===== src/rtl/spi_pkg.sv =====
// Shared constants and types for the SPI message scheduler: message-type codes,
// long-message header code and the scheduler state encoding.
package spi_pkg;
   localparam logic [2:0] NO_BY      = 3'b000;
   localparam logic [2:0] ONE_BY     = 3'b001;
   localparam logic [2:0] STD_TWO_BY = 3'b010;
   localparam logic [2:0] THREE_BY   = 3'b011;
   localparam logic [2:0] SIX_BY     = 3'b110;
   localparam logic [2:0] LONG       = 3'b111;
   localparam logic [3:0] LONG_HDR   = 4'hF;
   localparam logic [3:0] MAX_LONG   = 4'd6;

   typedef enum logic [2:0] {IDLE, TRIG, WAIT_BUSY, WAIT_SENT, DONE} sched_state_e;

   function automatic logic long_len_ok(input logic [3:0] len);
      return (len != 4'd0) && (len <= MAX_LONG);
   endfunction
endpackage


===== src/rtl/spi_msg_sched_rr_arbiter.sv =====
// Combinational round-robin picker: lowest set mask bit at or after ptr, wrapping.
module rr_arbiter #(
   parameter int N_REQ = 4,
   parameter int IW    = $clog2(N_REQ)
) (
   input  logic [N_REQ-1:0] mask,
   input  logic [IW-1:0]    ptr,
   output logic [IW-1:0]    gnt,
   output logic             vld
);
   int j;

   // Walk from the farthest offset down so the nearest hit is written last.
   always_comb begin
      gnt = '0;
      vld = 1'b0;
      j   = 0;
      for (int k = N_REQ - 1; k >= 0; k--) begin
         j = int'(ptr) + k;
         if (j >= N_REQ) j = j - N_REQ;
         if (mask[j[IW-1:0]]) begin
            gnt = IW'(j);
            vld = 1'b1;
         end
      end
   end
endmodule


===== src/rtl/spi_msg_sched.sv =====
// Arbitrates requesters onto the SPI slave engine's send channel, retries sends
// pre-empted by master receives, and arms the engine for long incoming messages.
module spi_msg_sched
   import spi_pkg::*;
#(
   parameter int N_REQ = 4,
   parameter int TMO_W = 16
) (
   input  logic                CLK,
   input  logic                RST,
   input  logic [N_REQ-1:0]    req,
   input  logic [3*N_REQ-1:0]  req_type,
   input  logic [4*N_REQ-1:0]  req_len,
   input  logic [48*N_REQ-1:0] req_data,
   output logic [N_REQ-1:0]    done,
   output logic [N_REQ-1:0]    err,
   output logic                spi_send_trigger,
   output logic [47:0]         spi_output_data,
   output logic [2:0]          spi_msg_type,
   output logic [3:0]          spi_byte_count,
   output logic                spi_long_coming,
   input  logic                spi_busy,
   input  logic                spi_sent,
   input  logic                spi_received,
   input  logic [47:0]         spi_received_data,
   output logic                rx_valid,
   output logic [47:0]         rx_data,
   output logic                rx_long
);
   localparam int IW = $clog2(N_REQ);
   // Leaving at this count makes the error appear 2^TMO_W-1 cycles after entry.
   localparam logic [TMO_W-1:0] TMO_LAST = {{(TMO_W-1){1'b1}}, 1'b0};

   sched_state_e     state, state_nxt;
   logic [IW-1:0]    rr_ptr, rr_ptr_nxt, gnt_idx, pick;
   logic             pick_vld, grant, arm_now;
   logic [TMO_W-1:0] cnt, cnt_nxt;
   logic [3:0]       len_q, long_len;
   logic             long_armed;
   logic [N_REQ-1:0] bad, cand, err_nxt;

   function automatic logic [IW-1:0] ptr_inc(input logic [IW-1:0] p);
      return (int'(p) == N_REQ - 1) ? '0 : p + 1'b1;
   endfunction

   assign arm_now = spi_received && !long_armed &&
                    (spi_received_data[15:12] == LONG_HDR) &&
                    long_len_ok(spi_received_data[3:0]);

   // A long request waits while arming is pending; malformed ones are still
   // candidates so the arbiter can pick and reject them.
   for (genvar i = 0; i < N_REQ; i++) begin : g_req
      logic [2:0] t;
      logic [3:0] l;
      assign t       = req_type[3*i +: 3];
      assign l       = req_len[4*i +: 4];
      assign bad[i]  = (t == NO_BY) || ((t == LONG) && !long_len_ok(l));
      assign cand[i] = req[i] && !err[i] &&
                       (bad[i] || !((t == LONG) && (long_armed || arm_now)));
   end

   rr_arbiter #(.N_REQ(N_REQ), .IW(IW)) u_arb (
      .mask (cand),
      .ptr  (rr_ptr),
      .gnt  (pick),
      .vld  (pick_vld)
   );

   always_comb begin
      state_nxt        = state;
      rr_ptr_nxt       = rr_ptr;
      cnt_nxt          = '0;
      err_nxt          = '0;
      grant            = 1'b0;
      spi_send_trigger = 1'b0;
      done             = '0;
      case (state)
         IDLE: begin
            if (pick_vld) begin
               if (bad[pick]) begin
                  err_nxt[pick] = 1'b1;
                  rr_ptr_nxt    = ptr_inc(pick);
               end else begin
                  grant     = 1'b1;
                  state_nxt = TRIG;
               end
            end
         end
         TRIG: begin
            if (!spi_busy) begin
               spi_send_trigger = 1'b1;
               state_nxt        = WAIT_BUSY;
            end
         end
         WAIT_BUSY: begin
            if (spi_busy) state_nxt = WAIT_SENT;
            else if (cnt != '0) state_nxt = TRIG;
            else cnt_nxt = cnt + 1'b1;
         end
         WAIT_SENT: begin
            if (spi_sent) state_nxt = DONE;
            else if (spi_received) state_nxt = TRIG;
            else if (cnt == TMO_LAST) begin
               err_nxt[gnt_idx] = 1'b1;
               state_nxt        = IDLE;
            end else cnt_nxt = cnt + 1'b1;
         end
         DONE: begin
            done[gnt_idx] = 1'b1;
            rr_ptr_nxt    = ptr_inc(gnt_idx);
            state_nxt     = IDLE;
         end
         default: state_nxt = IDLE;
      endcase
   end

   always_ff @(posedge CLK or posedge RST) begin
      if (RST) begin
         state           <= IDLE;
         rr_ptr          <= '0;
         cnt             <= '0;
         err             <= '0;
         gnt_idx         <= '0;
         spi_output_data <= '0;
         spi_msg_type    <= '0;
         len_q           <= '0;
      end else begin
         state  <= state_nxt;
         rr_ptr <= rr_ptr_nxt;
         cnt    <= cnt_nxt;
         err    <= err_nxt;
         if (grant) begin
            gnt_idx         <= pick;
            spi_output_data <= req_data[48*pick +: 48];
            spi_msg_type    <= req_type[3*pick +: 3];
            len_q           <= (req_type[3*pick +: 3] == LONG) ? req_len[4*pick +: 4] : 4'd0;
         end
      end
   end

   always_ff @(posedge CLK or posedge RST) begin
      if (RST) begin
         rx_valid   <= 1'b0;
         rx_data    <= '0;
         rx_long    <= 1'b0;
         long_armed <= 1'b0;
         long_len   <= '0;
      end else begin
         rx_valid <= spi_received;
         if (spi_received) begin
            rx_data <= spi_received_data;
            rx_long <= long_armed;
         end
         if (arm_now) begin
            long_armed <= 1'b1;
            long_len   <= spi_received_data[3:0];
         end else if (spi_received) begin
            long_armed <= 1'b0;
         end
      end
   end

   assign spi_long_coming = long_armed;
   assign spi_byte_count  = long_armed ? long_len : ((state == IDLE) ? 4'd0 : len_q);
endmodule


===== config.mk =====
export PLATFORM = ihp-sg13g2
export DESIGN_NAME = spi_msg_sched
export DESIGN_NICKNAME = d
export VERILOG_FILES = /design/src/rtl/spi_pkg.sv /design/src/rtl/spi_msg_sched_rr_arbiter.sv /design/src/rtl/spi_msg_sched.sv
export SDC_FILE = /design/constraint.sdc
export NUM_CORES = 1
export LEC_CHECK = 0
export BUFFER_PORTS_ARGS = -buffer_cell sg13g2_buf_4
export CAP_MARGIN = 0
export CORE_MARGIN = 24
export CORE_UTILIZATION = 53
export CTS_CLUSTER_DIAMETER = 80
export DETAILED_ROUTE_END_ITERATION = 12
export PLACE_DENSITY = 0.89
export SETUP_SLACK_MARGIN = 0.15
export SLEW_MARGIN = 20
export SYNTH_ARGS = -nofsm -noshare
export SYNTH_HDL_FRONTEND = slang
export SYNTH_SLANG_ARGS = --single-unit

===== constraint.sdc =====
create_clock -name CLK -period 3.9 [get_ports CLK]
set_input_delay 0.195 -clock CLK [delete_from_list [all_inputs] [get_ports CLK]]
set_output_delay 0.195 -clock CLK [all_outputs]
set_load 0.1 [all_outputs]

======== Word level (Yosys, flattened, before mapping) ========
Cells that the tools add are included.
word-level totals
  flip-flop bits (word level) ............. 137
  output and inout bits ................... 115
cells by class
  $mul .................................... 2
  shifts and indexed selects .............. 3
  equality and inequality tests ........... 19
  mux-type cells .......................... 63
  add/sub/neg operators ................... 10
  order comparisons ....................... 17
  reductions and logical operators ........ 63
operators with widths
  cell                     count
  $shiftx A192 B9 Y48      1
  $mux W16                 5
  $mux W4                  9
  $pmux W16 S2             1
  $logic_and A1 B1 Y1      26
  $mux W2                  12
  $mux W3                  8
  $le A4 B3 Y1 const B     5
  $reduce_bool A4 Y1       5
  $eq A3 B3 Y1 const B     6
  $lt A2 B3 Y1 const B     6
  $mux W1                  18
  $add A16 B1 Y16 const B  1
  $eq A16 B16 Y1 const B   1
  $reduce_bool A16 Y1      1
  $shiftx A16 B5 Y4        1
  $logic_not A3 Y1         5
  $logic_not A1 Y1         13
  $pmux W3 S4              1
  $shiftx A12 B5 Y3        1
  $bmux W1 S2              5
  $ge A3 B3 Y1 const B     3
  $logic_or A1 B1 Y1       9
  $mul A2 B2 Y4 const A    2
  19 further kinds         32

======== Logic depth before layout (Yosys ltp) ========
Gate-level depths: netlist (run 1).
  depth in word-level cells ............... 22
  gate-level depth with buffers ........... 14
  mapped depth without buffers ............ 9

======== Cells and area by module ========
From an unflattened synthesis (run 1), not the netlist that was laid out.
second synthesis, totals
  cells, all modules ...................... 554
  area total of the unflattened synthesis .. 13172.4 um2
by module, submodules not included
  module         area each (um2)  seq. area each (um2)  times used  cells each
  spi_msg_sched  13038.1          6711.5                1           541
  rr_arbiter     134.3            0.0                   1           13

======== Worst setup path before layout (run 1) ========
Ideal clock, no wire load.
  kind .................................... register to register
  start point ............................. reg long_armed (netlist: spi_long_coming)
  end point ............................... reg spi_output_data[10]
  period minus slack after synthesis ...... 2182 ps
  path slack .............................. 1718 ps
  data arrival time ....................... 2056 ps
  library setup time ...................... 126 ps
  required time ........................... 3774 ps
  stages on the path, launching flop included .. 14
  path through ............................ dfrbpq_1 > buf_4 > nand2b_1 > or3_1 > o21ai_1 > buf_4 > a21oi_2 > or3_1 > a22oi_1 > buf_2 > buf_8 > buf_4 > mux4_1 > mux2_1
between the ends
  cells in the longest elaborated chain, start to end .. 20
  elaborated cells between the ends (all ways) .. 44
  those cells by class .................... mul: 1; shift: 1; mux: 21; reduce/logical: 21
ends and longest elaborated chain
  item                                                    line                  source
  start: declaration                                      spi_msg_sched.sv:39   logic long_armed;
  start signal: assignment                                spi_msg_sched.sv:146  long_armed <= 1'b0;
  start signal: assignment                                spi_msg_sched.sv:155  long_armed <= 1'b1;
  start signal: assignment                                spi_msg_sched.sv:158  long_armed <= 1'b0;
  $logic_not A1 Y1                                        spi_msg_sched.sv:46   assign arm_now = spi_received && !long_armed &&
  $logic_and A1 B1 Y1 (2 in series)                       spi_msg_sched.sv:46
  $logic_and A1 B1 Y1                                     spi_msg_sched.sv:47   (spi_received_data[15:12] == LONG_HDR) &&
  $logic_or A1 B1 Y1 *                                    spi_msg_sched.sv:59   (bad[i] || !((t == LONG) && (long_armed || arm_now)));
  branches (longest 15 deep; another with $mul A2 B2 Y4)  n/a
  end signal: assignment                                  spi_msg_sched.sv:134  spi_output_data <= req_data[48*pick +: 48];
  end: declaration                                        spi_msg_sched.sv:18   output logic [47:0] spi_output_data,
Mark *: on every way between the ends. The select of a mux whose other input is x is not followed.
A chain may end at the register's enable or synchronous reset.

======== Final worst setup path (run 1) ========
  start point ............................. in spi_received_data[3]
  end point ............................... reg spi_output_data[47]
between the ends
  cells in the longest elaborated chain, start to end .. 19
  elaborated cells between the ends (all ways) .. 44
  those cells by class .................... mul: 1; order compare: 1; shift: 1; mux: 21; reduce/logical: 20
ends and longest elaborated chain
  item                                                       line                 source
  start: declaration                                         spi_msg_sched.sv:25  input logic [47:0] spi_received_data,
  $le A4 B3 Y1 / $reduce_bool A4 Y1 (equally long branches)  spi_pkg.sv:16        return (len != 4'd0) && (len <= MAX_LONG);
  $logic_and A1 B1 Y1 *                                      spi_pkg.sv:16
  $logic_and A1 B1 Y1 *                                      spi_msg_sched.sv:47
  $logic_or A1 B1 Y1 *                                       spi_msg_sched.sv:59
  branches (longest 15 deep; another with $mul A2 B2 Y4)     n/a
Marks and branches as above.

==> results.yml, run 1 <==
place:
  place_area_um2: 19400
  dp_hpwl_um: 36500
  place.gp.congestion: 0.621
  portBuffers: 391
cells_and_area:
  drive_above_1_share_pct: 41.1
  fillCellCount: 709
  regArea_um2: 6710
  antennaDiodeCount: 0
  area_delta_synth_final_pct: 55.5
  nNetsFinal: 1371
  multi_input_area_um2: 6480
  fin_area_um2: 21300
worst_setup_path:
  worst_path_largest_cell_delay_ps: 400
  timing.rr.end: "spi_output_data[47]"
  critical_path.cell_chain: "dlygate4sd3_1, buf_4, nand3b_1, or3_1, o21ai_1, buf_1, a21oi_2, or3_1, a22oi_1, buf_1, buf_1, mux4_1, mux2_1"
  reg2reg_from: "spi_long_coming"
  crit_fanout: 8
  path_common_cell: "buf_1"
  required_ps: 4150
  cp-end-kind: "flip-flop"
  start_kind: "primary input"
  reg2regPathDepth: 11
  reg2reg_slack_ps: 1100
  worstSetupPathType: "in -> reg"
  cp.arrival_ps: 3180
  cp_top_family: "buffers and inverters"
  crit_buf_inv: 5
  cpMaxStageDelayCell: "a22oi_1"
synthesis:
  synth_fp_nets: 888
  yosys.area.top_type: "dfrbpq_1"
  synth_cell_type_count: 34
  ys_warn_count: 1
  avgSynthCellArea_um2: 22.4
  ys.flop_type: "dfrbpq_1"
  synth-seq-area-share_pct: 48.9
  synthTopCellsByArea: "dfrbpq_1 49%, mux4_1 15%, mux2_1 14%"
  syn_inst: 611
  ys_ff_latch: 137
  synthesis.area_um2: 13700
  synth_top_area_share_pct: 48.9
cts:
  clock_sinks: 137
  path_clk_slew_ps: 30
  ctsResizeCount: 0
  insertion_delay_ps: 370
  h-tree-depth: 5
  cts_buffer_depth: 3
  cts_buffers: 49
  cts_tree: "done"
  root_buffer: "buf_8"
sta:
  grt_setup_unrepaired: "no"
  max_freq_ghz: 0.341
  maxSlewHeadroom_pct: 79.3
  final_hold_viol_count: 0
  final_max_slew_viol_count: 0
  clock_skew_ps: 12.4
  tightest_slew_ps: 520
  layout_min_cycle_time_ps: 2930
  setup_viol: 0
  drv_fanout: 1
  finalSetupTns_ps: 0
  finalCritPeriodShare_pct: 75.2
die:
  ios: 392
  dieHeight_um: 209
  start_util_pct: 55.0
  die_area_um2: 43600
  num_rows: 41
  coreArea_um2: 24900
  taps: 0
  die-width_um: 209
grt:
  grt_pass1_wl_um: 69700
  grt_pass1_vias: 7533
  grt-ovfl-total: 0
  grt_max_degree: 17
  antenna_found_initial: 0
  track_usage_pct: 14.7
power:
  power_frac_clock_pct: 22.7
  ir_drop_mv: 4.59
  p_switching_uw: 2790
  p_seq_share_pct: 33.0
  p_per_area_nw_per_um2: 371
  intPower_uw: 5110
  p_leak_uw: 0.484
  totalPowerFinal_uw: 7910
  switching_share_pct: 35.3
  combPwrFrac_pct: 44.3
detailed_routing:
  wl_metal3_um: 20200
  viasPerCell: 7.06
  first_iter_violations: 729
  drt.antenna.violating_nets: 0
  drc: 0
  vias: 7778
  metal4_length_um: 3580
  wl_metal2_um: 28600
  dr.pass1.iters: 4
  wirelength_um: 52500
  wire_per_inst_um: 47.7
min_path:
  worstHoldStart: "spi_received_data[25]"
  hold_depth: 2
  min_path_type: "in -> reg"
  holdPathEnd: "rx_data[25]"
job:
  drv_cap: 0
run_status:
  violations: "fanout limit"
  status: "finished, violations left"
==> per-layer routing <==
layer | track usage (%) | vias to the layer above | share of wire, %
Metal5 | 0 | - | 0.20
Metal4 | 0.887 | 22 | 6.8
Metal3 | 20.4 | 480 | 38
Metal2 | 39.7 | 3858 | 55
Metal1 | - | 3418 | -
==> layout by cell type (no fill, tap or decap), types with 8 or more instances in the layout <==
| cell | instances |
|---|---|
| nand2_1 | 39 |
| a21oi_1 | 10 |
| dfrbpq_1 | 137 |
| nand2b_1 | 13 |
| and2_1 | 8 |
| dlygate4sd3_1 | 23 |
| xor2_1 | 11 |
| buf_16 | 16 |
| nor2b_1 | 12 |
| mux2_1 | 107 |
| buf_1 | 57 |
| nor3_1 | 17 |
| buf_8 | 33 |
| mux4_1 | 54 |
| nand3_1 | 15 |
| a21o_1 | 8 |
| o21ai_1 | 35 |
| nor2_1 | 33 |
| inv_1 | 23 |
| buf_4 | 392 |
==> cell usage after synthesis, types with 7 or more instances <==
library cell,instances
nand2b_1,13
nand3_1,15
inv_1,14
and2_1,8
nor4_1,7
nor3_1,17
buf_4,11
a21oi_1,10
xor2_1,11
nor2_1,33
nor2b_1,12
a21o_1,8
nand2_1,39
buf_1,24
dfrbpq_1,137
a221oi_1,7
o21ai_1,35
mux2_1,107
mux4_1,54
==> flip-flops by register name (all words and copies together) (netlist names) <==
signal,count
rx_data,48
spi_output_data,48
cnt,16
err,4
len_q,4
long_len,4
spi_msg_type,3
state,3
gnt_idx,2
rr_ptr,2
rx_long,1
rx_valid,1
spi_long_coming,1
==> power by group through the flow <==
| stage | logic [µW] | clock network [µW] | registers [µW] |
|---|---|---|---|
| finish | 3500 | 1790 | 2610 |
| detailed placement | 3390 | 0 | 2590 |
| global route | 3610 | 1860 | 2630 |
| global placement | 3330 | 0 | 2580 |
| floorplan | 1520 | 0 | 3620 |
| CTS | 3430 | 1760 | 2590 |
==> worst max path at each step <==
stage | startpoint | end | slack (ps) | cells after the start
3_3_place_gp | spi_received | spi_output_data[43] | 1240 | 12
3_5_place_dp | spi_received | spi_output_data[43] | 1150 | 12
6_report | spi_received_data[3] | spi_output_data[47] | 970 | 13
5_1_grt | spi_received_data[3] | spi_output_data[47] | 830 | 13
4_1_cts | spi_received_data[3] | spi_output_data[43] | 1090 | 13
2_1_floorplan | RST | cnt[0] | 1160 | 1
==> per-stage QoR <==
step                utilization, %  instances  hold slack (ps)  worst slack, ps
global placement              77.8       1020              265             1240
finish                        85.6       1101             24.1              968
CTS                           84.6       1086            0.865             1090
global route                  85.6       1101            -13.7              831
detailed placement            77.8       1020              267             1150
floorplan                        -        611              227             1160
==> logic make-up after synthesis <==
| group | Yosys count | synth area share (%) |
|---|---|---|
| and+or+nand+nor | 172 | 11.2 |
| muxes | 161 | 29.2 |
| DFF | 137 | 48.9 |
| AOI/OAI and AO/OA | 68 | 5.17 |
| buffers and inverters | 57 | 3.84 |
| xor gates and xnor gates | 16 | 1.69 |
==> repair_timing <==
action | 4_1_cts | 5_1_grt
setup endpoints to repair | 0 | 0
endpoints found under the hold margin | 8 | 16
setup buffers | 0 | 0
hold buffers | 8 | 15
==> area by class of cell <==
type                    instances  share of cell area (%)
multi-input cells             417                    30.4
repair buffers                475                    30.5
clock buffers                  49                    7.05
clock inverters                 9                   0.230
inverters                      14                   0.357
flip-flops and latches        137                    31.5
No activity file was read; power rests on OpenSTA's default activity.
==> run 2, diff against run 1 <==
CORE_UTILIZATION = 49   (was 53)
PLACE_DENSITY = 0.83   (was 0.89)
clock period = 2.7 ns   (was 3.9 ns; I/O delays follow)
==> run 2 against run 1 <==
Effect of this change:
- the run still ends with fanout limit unresolved
- first-iteration DRC count shrank 36%
- via count shrank 4.2%
- register-to-register slack lost 780 ps
- sequential share of layout area shrank 0.85 points
- worst hold slack gained 43 ps
- setup slack lost 660 ps
- combinational power grew 45%
- sequential cell count is the same
- clock skew shrank 3.6 ps
- design area grew 2.8%
- clock power grew 44%
- largest power group unchanged
==> results.yml, run 2 (synthesis gave the netlist of run 1 again) <==
run_status:
  status: "finished, violations left"
  violations: "fanout limit"
cells_and_area:
  drive_above_1_share_pct: 40.5
  finalNonFillerCells: 1145
  nNetsFinal: 1414
  multi_input_area_um2: 6480
  reg_top3: "rx_data (48), spi_output_data (48), cnt (16)"
  regArea_um2: 6710
  final_common_cell: "buf_4"
  final_cell_mix: "391 x buf_4, 137 x dfrbpq_1, 107 x mux2_1"
  fin_area_um2: 21900
  post-route-util_pct: 80.7
  area_delta_synth_final_pct: 59.8
  fillCellCount: 901
cts:
  path_clk_slew_ps: 30
  cts_tree: "done"
  clock_sinks: 137
  h-tree-depth: 5
  root_buffer: "buf_8"
  cts_buffers: 49
  insertion_delay_ps: 370
  cts_buffer_depth: 3
power:
  switching_share_pct: 34.7
  p_leak_uw: 0.587
  p_switching_uw: 3950
  combPwrFrac_pct: 44.5
  intPower_uw: 7430
  p_seq_share_pct: 32.8
  power_frac_clock_pct: 22.6
  ir_drop_mv: 10.1
  p_per_area_nw_per_um2: 519
worst_setup_path:
  cp.arrival_ps: 2640
  required_ps: 2950
  crit_fanout: 8
  worstSetupPathType: "in -> reg"
  reg2regPathDepth: 12
  start_kind: "primary input"
  cpMaxStageDelayCell: "dlygate4sd3_1"
  critical_path.cell_chain: "dlygate4sd3_1, buf_4, nand3b_1, or3_1, o21ai_1, buf_2, a21oi_2, or3_1, a22oi_1, buf_2, buf_1, buf_2, mux4_1, mux2_1"
  cp-end-kind: "flip-flop"
  worst_path_largest_cell_delay_ps: 370
  path_common_cell: "buf_2"
detailed_routing:
  dr.pass1.iters: 4
  first_iter_violations: 469
  wirelength_um: 48100
  drc: 0
  viasPerCell: 6.51
  vias: 7450
  drt.antenna.violating_nets: 0
  wire_per_inst_um: 42.0
sta:
  max_freq_ghz: 0.418
  drv_fanout: 1
  maxSlewHeadroom_pct: 85.9
  finalSetupTns_ps: 0
  final_max_slew_viol_count: 0
  layout_min_cycle_time_ps: 2390
  final_hold_viol_count: 0
  tightest_slew_ps: 355
  grt_setup_unrepaired: "no"
  setup_viol: 0
  finalCritPeriodShare_pct: 88.7
  clock_skew_ps: 8.80
die:
  start_util_pct: 50.5
  num_rows: 43
  die-width_um: 215
  ios: 392
  dieHeight_um: 215
  coreArea_um2: 27200
  taps: 0
  die_area_um2: 46400
grt:
  grt_max_degree: 17
  grt_pass1_vias: 7549
  antenna_found_initial: 1
  grt_pass1_wl_um: 66200
  grt-ovfl-total: 0
  track_usage_pct: 13.4
place:
  dp_hpwl_um: 35700
  place_area_um2: 19500
  place.gp.congestion: 0.610
  dp_cells: 1029
  portBuffers: 391
job:
  drv_cap: 0
min_path:
  min_path_type: "in -> reg"
  hold_depth: 2
-- run 2: cell count changes in the layout (fill, tap and decap cells not counted) --
cell	before	now
buf_4	392	391
inv_1	23	22
buf_2	3	12
buf_1	57	64
buf_8	33	34
inv_2	0	1
antennanp	0	1
dlygate4sd3_1	23	50
-- run 2: final timing paths --
| kind | from | endpoint | slack [ps] |
|---|---|---|---|
| min | spi_received | rx_valid | 70 |
| max reg2reg | spi_long_coming | spi_output_data[36] | 320 |
| max in group asynchronous | RST | rx_data[4] | 1760 |
| min in group asynchronous | RST | spi_output_data[24] | 80 |
| min reg2reg | len_q[3] | len_q[3] | 280 |
| max | spi_received_data[3] | spi_output_data[36] | 310 |
-- run 2: layout make-up --
cell class | count | share of cell area [%]
antenna | 1 | 0.0248
clock buffer | 49 | 6.86
multi-input combinational | 417 | 29.6
inverter | 14 | 0.356
clock inverter | 9 | 0.224
sequential | 137 | 30.6
timing repair buffer | 518 | 32.3
-- run 2: repair_timing --
item / 4_1_cts / 5_1_grt
setup endpoints to repair: 0 / 52
setup buffers: 0 / 7
hold endpoints to repair: 53 / 0
hold buffers: 50 / 0
gates resized for setup: 0 / 6
-- run 2: critical path: cells and delay by family --
family	cells	cell delay, ps
AND/OR/NAND/NOR	3	530
buffers and inverters	6	1210
multiplexers	2	400
AO/OA/AOI/OAI	3	360
-- run 2: through the flow --
stage          power [µW]  setup slack, ps  hold slack (ps)
2_1_floorplan        7410              518              167
3_3_place_gp         8600              326              266
3_5_place_dp         8650              184              269
4_1_cts             11300              160             53.7
5_1_grt             11700              165             64.0
6_report            11400              306             67.6
-- run 2: routing by layer --
layer | up-vias | wire (µm) | GRT usage (%)
Metal3 | 299 | 18800 | 18.2
Metal4 | 2 | 2410 | 0.703
Metal1 | 3493 | - | -
Metal2 | 3656 | 26900 | 36.8
Metal5 | - | 12 | 0
-- run 2: power groups by stage --
stage          logic [µW]  registers, µW  clock network (µW)
2_1_floorplan        2200           5210                   0
5_1_grt              5260           3780                2670
6_report             5070           3740                2580
4_1_cts              5000           3720                2530
3_3_place_gp         4870           3720                   0
3_5_place_dp         4920           3730                   0
